===== src/rtl/tm1638_ctrl_if.sv =====
// Word-level link between the TM1638 sequencer (master) and the spi byte engine (slave).
interface tm1638_ctrl_if;
  logic        busy;
  logic        data_ready;
  logic [16:0] data;

  modport master (input busy, output data_ready, output data);
  modport slave  (output busy, input data_ready, input data);
endinterface


===== src/rtl/tm1638_ctrl.sv =====
// TM1638 refresh sequencer: keeps a 16-byte display shadow plus brightness/on setting
// and streams CTRL, MODE, ADDR and 16 data words to the spi engine whenever they need pushing.
//
// state       | meaning
// S_IDLE      | nothing in flight; launch on dirty or timer expiry
// S_ISSUE     | waiting for spi idle, then present one word for a single cycle
// S_WAIT_ACK  | word presented, waiting for spi busy to rise
// S_WAIT_DONE | spi working on the word, waiting for busy to fall
module tm1638_ctrl #(
  parameter int unsigned REFRESH_CYCLES  = 1_000_000,
  parameter logic [2:0]  INIT_BRIGHTNESS = 3'd7
) (
  input  logic        i_Clk,
  input  logic        i_Rst,
  input  logic        i_Wr,
  input  logic [3:0]  i_Wr_Addr,
  input  logic [7:0]  i_Wr_Data,
  input  logic [2:0]  i_Brightness,
  input  logic        i_Display_On,
  output logic        o_Idle,
  tm1638_ctrl_if.master spi
);

  localparam logic [1:0] S_IDLE      = 2'd0;
  localparam logic [1:0] S_ISSUE     = 2'd1;
  localparam logic [1:0] S_WAIT_ACK  = 2'd2;
  localparam logic [1:0] S_WAIT_DONE = 2'd3;

  localparam logic [4:0] LAST_STEP = 5'd18;
  localparam int TW = (REFRESH_CYCLES > 1) ? $clog2(REFRESH_CYCLES) : 1;

  logic [1:0]    state_q, state_d;
  logic [4:0]    step_q, step_d;
  logic          dirty_q, dirty_d;
  logic [TW-1:0] timer_q, timer_d;
  logic          ready_q, ready_d;
  logic [16:0]   data_q, data_d;
  logic [3:0]    set_q;
  logic [7:0]    shadow_q [16];

  logic          set_chg;
  logic          expire;
  logic [3:0]    data_idx;
  logic [16:0]   word;

  assign set_chg  = ({i_Display_On, i_Brightness} != set_q);
  assign expire   = (REFRESH_CYCLES != 0) && (timer_q == TW'(REFRESH_CYCLES - 1));
  assign data_idx = 4'(step_q - 5'd3);

  // Word content is taken from the live shadow/setting at issue time.
  always_comb begin
    case (step_q)
      5'd0:    word = {1'b1, 8'h00, 4'b1000, set_q};
      5'd1:    word = {1'b1, 8'h00, 8'h40};
      5'd2:    word = {1'b0, 8'h00, 8'hC0};
      default: word = {(step_q == LAST_STEP), 8'h00, shadow_q[data_idx]};
    endcase
  end

  always_comb begin
    state_d = state_q;
    step_d  = step_q;
    dirty_d = dirty_q;
    timer_d = timer_q;
    ready_d = 1'b0;
    data_d  = data_q;
    case (state_q)
      S_IDLE: begin
        if (dirty_q || expire) begin
          dirty_d = 1'b0;
          step_d  = '0;
          timer_d = '0;
          state_d = S_ISSUE;
        end else if (REFRESH_CYCLES != 0) begin
          timer_d = timer_q + TW'(1);
        end
      end
      S_ISSUE: begin
        if (!spi.busy) begin
          ready_d = 1'b1;
          data_d  = word;
          state_d = S_WAIT_ACK;
        end
      end
      S_WAIT_ACK: begin
        if (spi.busy) state_d = S_WAIT_DONE;
      end
      default: begin
        if (!spi.busy) begin
          if (step_q == LAST_STEP) begin
            state_d = S_IDLE;
          end else begin
            step_d  = step_q + 5'd1;
            state_d = S_ISSUE;
          end
        end
      end
    endcase
    // A new request landing on the launch cycle must survive the clear above.
    if (i_Wr || set_chg) dirty_d = 1'b1;
  end

  always_ff @(posedge i_Clk) begin
    if (i_Rst) begin
      state_q <= S_IDLE;
      step_q  <= '0;
      dirty_q <= 1'b1;
      timer_q <= '0;
      ready_q <= 1'b0;
      data_q  <= '0;
      set_q   <= {1'b1, INIT_BRIGHTNESS};
      for (int i = 0; i < 16; i++) shadow_q[i] <= '0;
    end else begin
      state_q <= state_d;
      step_q  <= step_d;
      dirty_q <= dirty_d;
      timer_q <= timer_d;
      ready_q <= ready_d;
      data_q  <= data_d;
      set_q   <= {i_Display_On, i_Brightness};
      if (i_Wr) shadow_q[i_Wr_Addr] <= i_Wr_Data;
    end
  end

  assign spi.data_ready = ready_q;
  assign spi.data       = data_q;
  assign o_Idle         = (state_q == S_IDLE) && !dirty_q;

endmodule


===== src/flat_wrapper.sv =====
// flat-port wrapper written by rule: the top's interface ports become plain ports
module tm1638_ctrl_flat 
#(
  parameter int unsigned REFRESH_CYCLES  = 1_000_000,
  parameter logic [2:0]  INIT_BRIGHTNESS = 3'd7
)
  (i_Clk, i_Rst, i_Wr, i_Wr_Addr, i_Wr_Data, i_Brightness, i_Display_On, o_Idle, spi_busy, spi_data_ready, spi_data);
  tm1638_ctrl_if spi_i ();
  input  logic i_Clk;
  input  logic i_Rst;
  input  logic i_Wr;
  input  logic [3:0] i_Wr_Addr;
  input  logic [7:0] i_Wr_Data;
  input  logic [2:0] i_Brightness;
  input  logic i_Display_On;
  output logic o_Idle;
  input wire logic [$bits(spi_i.busy)-1:0] spi_busy;
  output wire logic [$bits(spi_i.data_ready)-1:0] spi_data_ready;
  output wire logic [$bits(spi_i.data)-1:0] spi_data;
  assign spi_i.busy = spi_busy;
  assign spi_data_ready = spi_i.data_ready;
  assign spi_data = spi_i.data;
  tm1638_ctrl #(.REFRESH_CYCLES(REFRESH_CYCLES), .INIT_BRIGHTNESS(INIT_BRIGHTNESS)) u_core (.i_Clk(i_Clk), .i_Rst(i_Rst), .i_Wr(i_Wr), .i_Wr_Addr(i_Wr_Addr), .i_Wr_Data(i_Wr_Data), .i_Brightness(i_Brightness), .i_Display_On(i_Display_On), .o_Idle(o_Idle), .spi(spi_i));
endmodule

===== config.mk =====
export PLATFORM = asap7
export DESIGN_NAME = tm1638_ctrl_flat
export DESIGN_NICKNAME = d
export VERILOG_FILES = /design/src/rtl/tm1638_ctrl_if.sv /design/src/rtl/tm1638_ctrl.sv /design/src/flat_wrapper.sv
export SDC_FILE = /design/constraint.sdc
export NUM_CORES = 1
export LEC_CHECK = 0
export BUFFER_PORTS_ARGS = -buffer_cell BUFx3_ASAP7_75t_R
export CORE_MARGIN = 0.5
export CORE_UTILIZATION = 50
export CORNER = TC
export CTS_CLUSTER_DIAMETER = 8
export CTS_CLUSTER_SIZE = 8
export DETAILED_ROUTE_END_ITERATION = 10
export GPL_ROUTABILITY_DRIVEN = 0
export HOLD_SLACK_MARGIN = 15.0
export PLACE_DENSITY = 0.7
export SYNTH_ARGS = -nofsm -noshare
export SYNTH_HDL_FRONTEND = slang
export SYNTH_SLANG_ARGS = --single-unit

===== constraint.sdc =====
# times in ps, capacitances in fF
create_clock -name i_Clk -period 335 [get_ports i_Clk]
set_clock_uncertainty 20 [all_clocks]
set_input_delay 16.75 -clock i_Clk [delete_from_list [all_inputs] [get_ports i_Clk]]
set_output_delay 16.75 -clock i_Clk [all_outputs]
set_load 1 [all_outputs]

==> results.md, run 1 <==
* Ports at 39
* Fraction of the cycle the final worst path needs at 98.5%
* Max Fclk at 3030 MHz
* WP data required at 387 ps
* Mapped Cells at 950
* Worst hold endpoint: u_core.set_q[0]
* Critical path arrival at 382 ps
* Die width at 16.7 um
* CTS tree: done
* Cell area after synthesis at 124 um2
* GRT Total Usage at 11.3%
* Post-synthesis sequential area ratio at 40.1%
* Crit-path max FO at 27
* Top cells by area, synth: DFFHQNx1 (40%), OA21x2 (11%), OAI21x1 (11%), BUFx2 (5.1%), AO21x1 (4.2%)
* CP max stage cell: DFFHQNx1
* FF-to-FF setup slack at 5 ps
* Pins Over Slew Limit at 0
* Vias per cell at 7.64
* Via count at 8964
* DRT antenna net count at 0
* PD cells at 9300 nW/um2
* Ant. Diodes at 0
* Power share of the combinational group at 9.0%
* DP HPWL at 1700 um
* Area leader, netlist: DFFHQNx1
* Worst-margin pin slew at 275 ps
* Sw power at 0.328 mW
* Synth warn at 1
* Register area at 49.6 um2
* Clock root cell: BUFx4
* Nets at 1065
* Largest net degree at the start of global routing at 129
* Final setup viols at 0
* Clock-pin slew on the worst setup and hold paths at 19 ps
* WHS Path Cells at 7
* Initial DRC count at 239
* Max stage delay on crit path at 58 ps
* Pint at 0.973 mW
* DRC Markers at 0
* Final hold violations at 0
* Area of the core at 245 um2
* Sw Ratio at 25.2%
* R2R Path End: u_core.spi.data[1]
* Unrepaired setup endpoints after global routing: no
* Fraction of registers with async set/reset at 0%
* P_leak at 147 nW
* Syn avg cell area at 0.130 um2
* Status: finished clean
* First-pass GRT wire length at 4050 um
* Sequential power share at 48.4%
* Layout area overhead at 13.1%
* Minimum clock period at 330 ps
* M3 wire len at 1290 um
* Max Used Layer: M5
* Congestion Overflow GR at 0
* I/O Buffers at 30
* Synth Register Bits at 170
* Setup Buffers After CTS at 0
* Max-Cap Viols at 0
* Post-synth top cells: DFFHQNx1 (170), OA21x2 (133), OAI21x1 (113), BUFx2 (87), INVx1 (82)
* Setup_tns at 0 ps
* Startpoint Class: flip-flop
* Fillers at 1270
* Slew margin rel. at 14.1%
* Hold wc startpoint: i_Brightness[0]
* Library cells used by synthesis at 38
* WL M2 at 1030 um
* Vias in the first global route at 7898
* Post-synth top area share at 40.1%
* Share of cells above drive strength 1 at 39.7%
* Clock network latency to the later pin of the worst-skew pair at 90 ps
* Crit end category: flip-flop
* Total clock sinks at 170
* Initial core utilization at 50.4%
* Area of the multi-input gates at 63.7 um2
* Largest delay share family, worst path: simple AND/OR/NAND/NOR gates
* Hold Path Class: input pin to flip-flop
* Setup CP Type: flip-flop to flip-flop
* Hold WS at 16.7 ps
* CP cell instances: BUFx6f > OR3x1 > BUFx3 > AND2x2 > OR3x1 > NAND2x1 > AO221x1 > AOI221x1
* CTS Buf Count at 17
* Die area at 280 um2
* FF-to-FF Start: u_core.step_q[0]
* WP buf/inv at 2
* Synth Flop Type: DFFHQNx1
* H-tree levels at 4
* Clk pwr share at 42.7%
* Worst R2R Path Depth at 8
* Total wire length at 2590 um
* Die span in y at 16.7 um
* Peak VDD IR at 4130 uV
* Count leader, synth: DFFHQNx1
* M4 WL post-DR at 230 um
* Row Count at 58
* DRT Pass-1 Iters at 4
* Top cell by count, worst path: OR3x1
* CTS Buffer Depth at 2
* Avg WL per Cell at 2.20 um
stage by stage:
| stage | area [um2] | utilization (%) | power [mW] | instances | setup slack, ps |
|---|---|---|---|---|---|
| global placement | 127 | 51.8 | 0.752 | 1051 | 20.3 |
| detailed placement | 127 | 51.8 | 0.752 | 1051 | 20.2 |
| global route | 140 | 57.1 | 1.33 | 1174 | 0.396 |
| floorplan | 124 | - | 0.734 | 957 | 1.77 |
| CTS | 140 | 57.0 | 1.30 | 1173 | 12.9 |
| finish | 140 | 57.1 | 1.30 | 1174 | 5.05 |
routing by layer:
metal	vias to the layer above	GRT usage [%]
M1	3501	-
M2	4949	27.7
M3	471	23.0
M4	43	2.48
M5	0	2.14
M6	0	0
M7	-	0
placed cells by master (no fill, tap or decap), types with 3 or more instances in the layout:
cell type	synthesis	layout
OR4x1	7	7
AO221x1	10	10
AOI211x1	4	4
AND2x2	36	36
OAI21x1	113	113
OR3x1	49	49
OR2x2	14	14
NOR2x1	14	14
AOI221x1	3	3
DFFHQNx1	170	169
OAI22x1	4	4
INVx1	82	82
AND5x1	4	4
AO32x1	22	22
TIELOx1	1	8
BUFx10	0	17
OR5x1	5	5
OA211x2	25	25
AND3x1	23	23
OA21x2	133	133
AND4x1	7	7
BUFx6f	2	5
XNOR2x2	6	6
AO21x1	60	60
XOR2x2	6	6
BUFx2	87	92
INVx5	0	5
BUFx3	2	62
AOI21x1	6	6
AO22x1	3	3
NAND2x1	41	41
timing repair:
item                      CTS  global route
hold endpoints to repair  152             3
hold buffers               90             1
resized for setup           0             0
worst min-delay path: stages:
cell and delay (ps):
BUFx2 15, BUFx2 17, BUFx2 17, BUFx3 16
BUFx2 18, OR2x2 21, BUFx2 18
cell type report:
class / count / share of cell area [%]
Sequential cell: 170 / 35.4
Clock buffer: 21 / 3.17
Timing Repair Buffer: 160 / 9.36
Inverter: 82 / 2.56
Tap cell: 116 / 2.42
Multi-Input combinational cell: 606 / 45.5
Clock inverter: 11 / 1.29
Tie cell: 8 / 0.250
registers in the layout (all words and copies together), names as in the netlist:
register / flops
u_core.state_q: 2
u_core.spi.data: 9
u_core.set_q: 4
u_core.step_q: 5
u_core.spi.data_ready: 1
u_core.shadow_q: 128
u_core.dirty_q: 1
u_core.timer_q: 20
power by group through the flow:
stage               sequential [mW]  combinational, mW  clock (mW)
floorplan                     0.650             0.0839           0
global placement              0.651              0.100           0
detailed placement            0.651              0.100           0
CTS                           0.630              0.116       0.557
global route                  0.629              0.122       0.575
finish                        0.629              0.117       0.555
kinds of logic (layout without fill, tap and decap cells):
kind of cell           after synthesis  count (layout)  share of synthesized area, %
XOR/XNOR                            13              13                          1.70
other                                1               8                        0.0354
AND/OR/NAND/NOR                    204             204                          15.0
flip-flops                         170             170                          40.1
AO/OA/AOI/OAI                      389             389                          34.8
buffers and inverters              173             274                          8.40
worst max path at each step:
stage,end,depth (start not counted),start
after global routing,u_core.spi.data[1],8,u_core.step_q[0]
final,u_core.spi.data[1],8,u_core.step_q[0]
after floorplan,u_core.timer_q[12],9,u_core.state_q[1]
after detailed placement,u_core.spi.data[5],8,u_core.step_q[0]
after CTS,u_core.spi.data[1],8,u_core.step_q[0]
after global placement,u_core.spi.data[4],8,u_core.step_q[0]
Power figures use the tool's default switching activity.
==> inputs of run 2 (changes only) <==
--- a/config.mk
+++ b/config.mk
@@ -13,6 +13,7 @@
 export CTS_CLUSTER_SIZE = 8
 export DETAILED_ROUTE_END_ITERATION = 10
 export GPL_ROUTABILITY_DRIVEN = 0
+export GPL_TIMING_DRIVEN = 0
 export HOLD_SLACK_MARGIN = 15.0
 export PLACE_DENSITY = 0.7
 export SYNTH_ARGS = -nofsm -noshare
==> constraint.sdc (replaced) <==
# times in ps, capacitances in fF
create_clock -name i_Clk -period 335 [get_ports i_Clk]
set_clock_uncertainty 20 [all_clocks]
set_input_delay 33.5 -clock i_Clk [delete_from_list [all_inputs] [get_ports i_Clk]]
set_output_delay 33.5 -clock i_Clk [all_outputs]
set_load 10 [all_outputs]
==> run 2 against run 1 <==
Sequential power is essentially flat; clock power shrank 2%; register-to-register slack is essentially flat; critical path type unchanged; final cell count grew 4.1%; routed wire length grew 22%; clock-buffer cell count grew 5; first-iteration DRC count shrank 30%; final area grew 2.0%; critical path depth shrank 2; die area is the same; utilization grew 1.1 points; combinational power grew 21%.
==> results.md, run 2 (same netlist as run 1, synthesis figures left out) <==
* Status: finished clean
* Vias in the first global route at 8105 (+2.6%)
* Setup CP Type: flip-flop to flip-flop
* Slack of the critical path at 4.50 ps (-0.550 ps)
* Final hold violations at 0 (unchanged)
* Area of the core at 245 um2 (unchanged)
* First-pass GRT wire length at 4690 um (+16%)
* Crit end category: flip-flop
* Initial DRC count at 167 (-30%)
* I/O Buffers at 29 (-3.3%)
* Leading cell type in the layout, fill and taps excluded: DFFHQNx1
* Clock-pin slew on the worst setup and hold paths at 17 ps (about the same)
* Startpoint Class: flip-flop
* Placed Cells at 1102 (+4.9%)
* Post-Place Cell Area at 130 um2 (+2.3%)
* Fraction of the cycle the final worst path needs at 98.7% (+0.16 points)
* Pins Over Slew Limit at 0 (unchanged)
* Hold Path Class: input pin to flip-flop
* WHS Path Cells at 5 (-2)
* Max Fclk at 3030 MHz (-0.17%)
* Die area at 280 um2 (unchanged)
* Ant. Diodes at 0 (unchanged)
* Congestion Overflow GR at 0 (unchanged)
* Most frequent cells in the layout: DFFHQNx1 (170), BUFx2 (156), OA21x2 (133), OAI21x1 (113), INVx1 (81)
* Post-layout power at 1.32 mW (+1.2%)
* Crit path launch: u_core.timer_q[10]
* CTS tree: done
* Layout area overhead at 15.3%
* DP HPWL at 2210 um (+29%)
* Share of cells above drive strength 1 at 42.5% (+2.8 points)
* Hold wc startpoint: i_Wr_Data[7]
* Ports at 39 (unchanged)
* Crit-path max FO at 4 (-85%)
* Slew margin rel. at 68.4% (+54 points)
* Setup_tns at 0 ps (unchanged)
* Worst R2R Path Depth at 6 (-2)
* Minimum clock period at 331 ps (+0.550 ps)
* H-tree levels at 4 (unchanged)
* P_leak at 151 nW (+3.3%)
* Peak VDD IR at 4010 uV (-3.1%)
* Final setup viols at 0 (unchanged)
* WP data required at 387 ps (about the same)
* CTS Buf Count at 17 (unchanged)
* Dpl ws at -9.47 ps (-29.6 ps)
* Die span in y at 16.7 um (unchanged)
* Die width at 16.7 um (unchanged)
* Worst-margin pin slew at 101 ps (-174 ps)
* Critical path arrival at 382 ps (about the same)
* Total clock sinks at 170 (unchanged)
* Max reg flops at 128 (unchanged)
* DRC Markers at 0 (unchanged)
* Initial core utilization at 50.4% (unchanged)
* Cell area after layout at 143 um2 (+2.0%)
* Clock network latency to the later pin of the worst-skew pair at 87 ps (-3 ps)
* Clock root cell: BUFx4
* Final non-filler cell total at 1222 (+4.1%)
* PD cells at 9230 nW/um2 (-0.71%)
* Largest net degree at the start of global routing at 17 (-87%)
* Total wire length at 3150 um (+22%)
* Largest register by flop count: u_core.shadow_q
* DRT Pass-1 Iters at 3 (-1)
* Max-Cap Viols at 0 (unchanged)
* GRT Total Usage at 13.6% (+2.3 points)
* FF-to-FF Start: u_core.timer_q[10]
* Row Count at 58 (unchanged)
* Nets at 1116 (+4.8%)
* Via count at 9468 (+5.6%)
* Avg WL per Cell at 2.57 um (+17%)
* Vias per cell at 7.75 (+1.5%)
* DRT antenna net count at 0 (unchanged)
* CTS Buffer Depth at 2 (unchanged)
[run 2: through the flow]
step                      util, %  hold slack [ps]
after CTS                    57.4             15.4
after detailed placement     53.0             40.5
after global placement       53.0             40.4
final                        58.2             17.1
after global routing         58.2             15.2
after floorplan                 -             21.7
[run 2: what timing repair did]
action / CTS / global route
hold buffers: 71 / 3
resized for setup: 3 / 13
cloned: 0 / 0
pin swaps: 0 / 3
hold endpoints to repair: 147 / 9
endpoints found under the setup margin: 15 / 16
setup buffers: 3 / 15
[run 2: routing by layer]
layer / track usage, % / up-vias / wire length, um
M5: 2.10 / 2 / 42
M2: 34.0 / 5228 / 1200
M7: 0 / - / 0
M4: 3.97 / 41 / 378
M1: - / 3599 / -
M6: 0 / 0 / 0
M3: 26.6 / 598 / 1520
[run 2: path summary, 6_finish.rpt]
kind,to,slack [ps]
worst max-delay path,u_core.timer_q[19],4
worst min register to register,u_core.spi.data[1],42
worst max register to register,u_core.timer_q[19],4
worst min-delay path,u_core.shadow_q[0][7],17
[run 2: where the power goes]
group / switching [mW] / internal [mW] / leakage, nW
clock: 0.224 / 0.321 / 7.96
sequential: 0.00936 / 0.622 / 37.4
combinational: 0.0809 / 0.0603 / 106
total: 0.314 / 1.00 / 151
[run 2: cell type report]
class	count	area, um2
clock inverter	3	0.262
multi-input combinational	606	63.8
sequential	170	49.6
buffer	90	7.00
timing repair buffer	121	9.56
clock buffer	26	5.15
tie	8	0.350
tap	116	3.38
fill	1312	103
inverter	82	3.60
[run 2: worst max-delay path, stage by stage (launching register included)]
cell	delay, ps
DFFHQNx1	63
OR4x1	55
OR3x1	39
OR5x1	61
OR3x1	41
XNOR2x1	16
AND2x4	20
==> inputs of run 3 (changes only) <==
--- a/config.mk
+++ b/config.mk
@@ -16,6 +16,7 @@
 export GPL_TIMING_DRIVEN = 0
 export HOLD_SLACK_MARGIN = 15.0
 export PLACE_DENSITY = 0.7
+export SETUP_SLACK_MARGIN = 5.0
 export SYNTH_ARGS = -nofsm -noshare
 export SYNTH_HDL_FRONTEND = slang
 export SYNTH_SLANG_ARGS = --single-unit
==> run 3 against run 2 <==
Global-route usage is essentially flat; sequential share of layout area grew 0.12 points; power shrank 1.3%; worst setup slack gained 0.49 ps; maximum frequency grew 0.15%; register-to-register slack is essentially flat; utilization shrank 0.21 points; critical path type unchanged; final cell count shrank 0.16%; clock-buffer cell count shrank 3; via count shrank 0.36%; non-clock buffer count shrank 4; final area shrank 0.36%.
==> results.md, run 3 (same netlist as run 1, synthesis figures left out) <==
* Avg WL per Cell at 2.55 um (-1.0%)
* FF-to-FF setup slack at 5 ps (about the same)
* WHS Path Cells at 6 (+1)
* Vias per cell at 7.73 (-0.20%)
* Minimum clock period at 330 ps (-0.488 ps)
* Unrepaired setup endpoints after global routing: yes
* Total wire length at 3110 um (-1.2%)
* Clock-pin slew on the worst setup and hold paths at 18 ps (about the same)
* Max Fclk at 3030 MHz (+0.15%)
* Hold wc startpoint: i_Brightness[2]
* Die area at 280 um2 (unchanged)
* Worst-margin pin slew at 99.0 ps (-2.25 ps)
* Area of the core at 245 um2 (unchanged)
* Die span in y at 16.7 um (unchanged)
* Final Util at 58.0% (-0.21 points)
* CTS Buf Count at 17 (unchanged)
* Largest net degree at the start of global routing at 17 (unchanged)
* Layout area overhead at 14.9%
* Status: finished clean
* Vias in the first global route at 8269 (+2.0%)
* Share of cells above drive strength 1 at 42.2% (-0.29 points)
* Clk pwr share at 40.7% (-0.7 points)
* First-pass GRT wire length at 4670 um (-0.32%)
* Clock root cell: BUFx4
* DRT antenna net count at 0 (unchanged)
* CTS Buffer Depth at 2 (unchanged)
* Congestion Overflow GR at 0 (unchanged)
* FF-to-FF Start: u_core.step_q[1]
* Row Count at 58 (unchanged)
* Fillers at 1305 (-0.53%)
* R2R Path End: u_core.spi.data[6]
* Leading cell type in the layout, fill and taps excluded: DFFHQNx1
* Initial DRC count at 229 (+37%)
* Largest register by flop count: u_core.shadow_q
* Slack of the critical path at 4.98 ps (+0.488 ps)
* GRT Total Usage at 13.6% (-0.035 points)
* Peak VDD IR at 4010 uV (about the same)
* Die width at 16.7 um (unchanged)
* Crit-path max FO at 10 (+6)
* Worst hold endpoint: u_core.set_q[2]
* Dpl ws at -10.2 ps (-0.763 ps)
* P_leak at 151 nW (-0.51%)
* Final setup viols at 0 (unchanged)
* Register area at 49.6 um2 (unchanged)
* Max reg flops at 128 (unchanged)
* Pins Over Slew Limit at 0 (unchanged)
* Via count at 9434 (-0.36%)
* Ant. Diodes at 0 (unchanged)
* M3 wire len at 1500 um (-1.2%)
* CTS tree: done
* Total clock sinks at 170 (unchanged)
* M4 WL post-DR at 353 um (-6.6%)
* WL M2 at 1190 um (-0.67%)
* Critical path arrival at 378 ps (-4 ps)
* Ports at 39 (unchanged)
* PD cells at 9140 nW/um2 (-0.99%)
* Sw Ratio at 24.9% (+1.0 points)
* Setup CP Type: flip-flop to flip-flop
* Startpoint Class: flip-flop
* DRC Markers at 0 (unchanged)
* Power share of the combinational group at 10.8% (about the same)
* Pint at 0.976 mW (-2.7%)
* Sw power at 0.323 mW (+2.9%)
* Max-Cap Viols at 0 (unchanged)
* I/O Buffers at 29 (unchanged)
* Nets at 1112 (-0.36%)
* Final non-filler cell total at 1220 (-0.16%)
* H-tree levels at 4 (unchanged)
* Fraction of the cycle the final worst path needs at 98.5% (-0.15 points)
* WP data required at 383 ps (-4 ps)
* Area of the multi-input gates at 63.7 um2 (-0.18%)
* Clock network latency to the later pin of the worst-skew pair at 86 ps (about the same)
* Crit end category: flip-flop
* Worst R2R Path Depth at 8 (+2)
* Final hold violations at 0 (unchanged)
* DP HPWL at 2220 um (+0.56%)
* Most frequent cells in the layout: DFFHQNx1 (170), BUFx2 (153), OA21x2 (133), OAI21x1 (113), INVx1 (81)
* Hold Path Class: input pin to flip-flop
* Slew margin rel. at 69.1% (+0.70 points)
* Placed Cells at 1102 (unchanged)
* Sequential power share at 48.5% (+0.6 points)
* Initial core utilization at 50.4% (unchanged)
* DRT Pass-1 Iters at 4 (+1)
run 3: power by group through the flow:
stage | logic, mW | registers (mW) | clock network, mW
floorplan | 0.0970 | 0.650 | 0
global placement | 0.124 | 0.651 | 0
detailed placement | 0.124 | 0.652 | 0
CTS | 0.138 | 0.632 | 0.531
global route | 0.145 | 0.631 | 0.547
finish | 0.140 | 0.631 | 0.529
run 3: timing repair:
action / CTS / global route
gates resized for setup: 6 / 9
setup endpoints to repair: 15 / 15
hold buffers: 73 / 1
hold endpoints to repair: 148 / 3
setup buffers: 8 / 5
pin swaps: 0 / 2
run 3: worst max path at each step:
stage	start	to	slack, ps	depth (start not counted)
after floorplan	u_core.state_q[1]	u_core.timer_q[12]	11	9
after global placement	i_Rst	u_core.shadow_q[13][6]	-8	9
after detailed placement	i_Rst	u_core.shadow_q[13][5]	-10	9
after CTS	u_core.step_q[1]	u_core.spi.data[2]	4	7
after global routing	u_core.step_q[1]	u_core.spi.data[6]	0.9	8
final	u_core.step_q[1]	u_core.spi.data[6]	5	8
run 3: worst max-delay path, cell delays in order (launching register included):
cell      delay, ps
DFFHQNx1         66
BUFx4f           35
BUFx3            36
AND2x2           28
AO21x1           27
AND2x2           23
OA21x2           23
OR3x1            33
AOI211x1         16
run 3: through the flow:
step | hold WS (ps) | total power [mW] | instance area, um2 | setup TNS [ps]
floorplan | 21.7 | 0.747 | 124 | 0
global placement | 40.3 | 0.775 | 130 | -44.2
detailed placement | 40.6 | 0.775 | 130 | -36.1
CTS | 15.0 | 1.30 | 141 | 0
global route | 15.4 | 1.32 | 142 | 0
finish | 17.8 | 1.30 | 142 | 0
run 3: layout make-up:
class	instances	area share (%)
Multi-Input combinational cell	606	44.8
Sequential cell	170	34.9
Timing Repair Buffer	116	6.42
Buffer	91	5.04
Clock buffer	23	3.25
Inverter	82	2.53
Tap cell	116	2.38
Clock inverter	8	0.472
Tie cell	8	0.246
run 3: per-layer routing:
| layer | track usage (%) | up-vias |
|---|---|---|
| M1 | - | 3594 |
| M2 | 33.5 | 5148 |
| M3 | 26.9 | 633 |
| M4 | 3.33 | 57 |
| M5 | 2.66 | 2 |
| M6 | 0 | 0 |
| M7 | 0 | - |
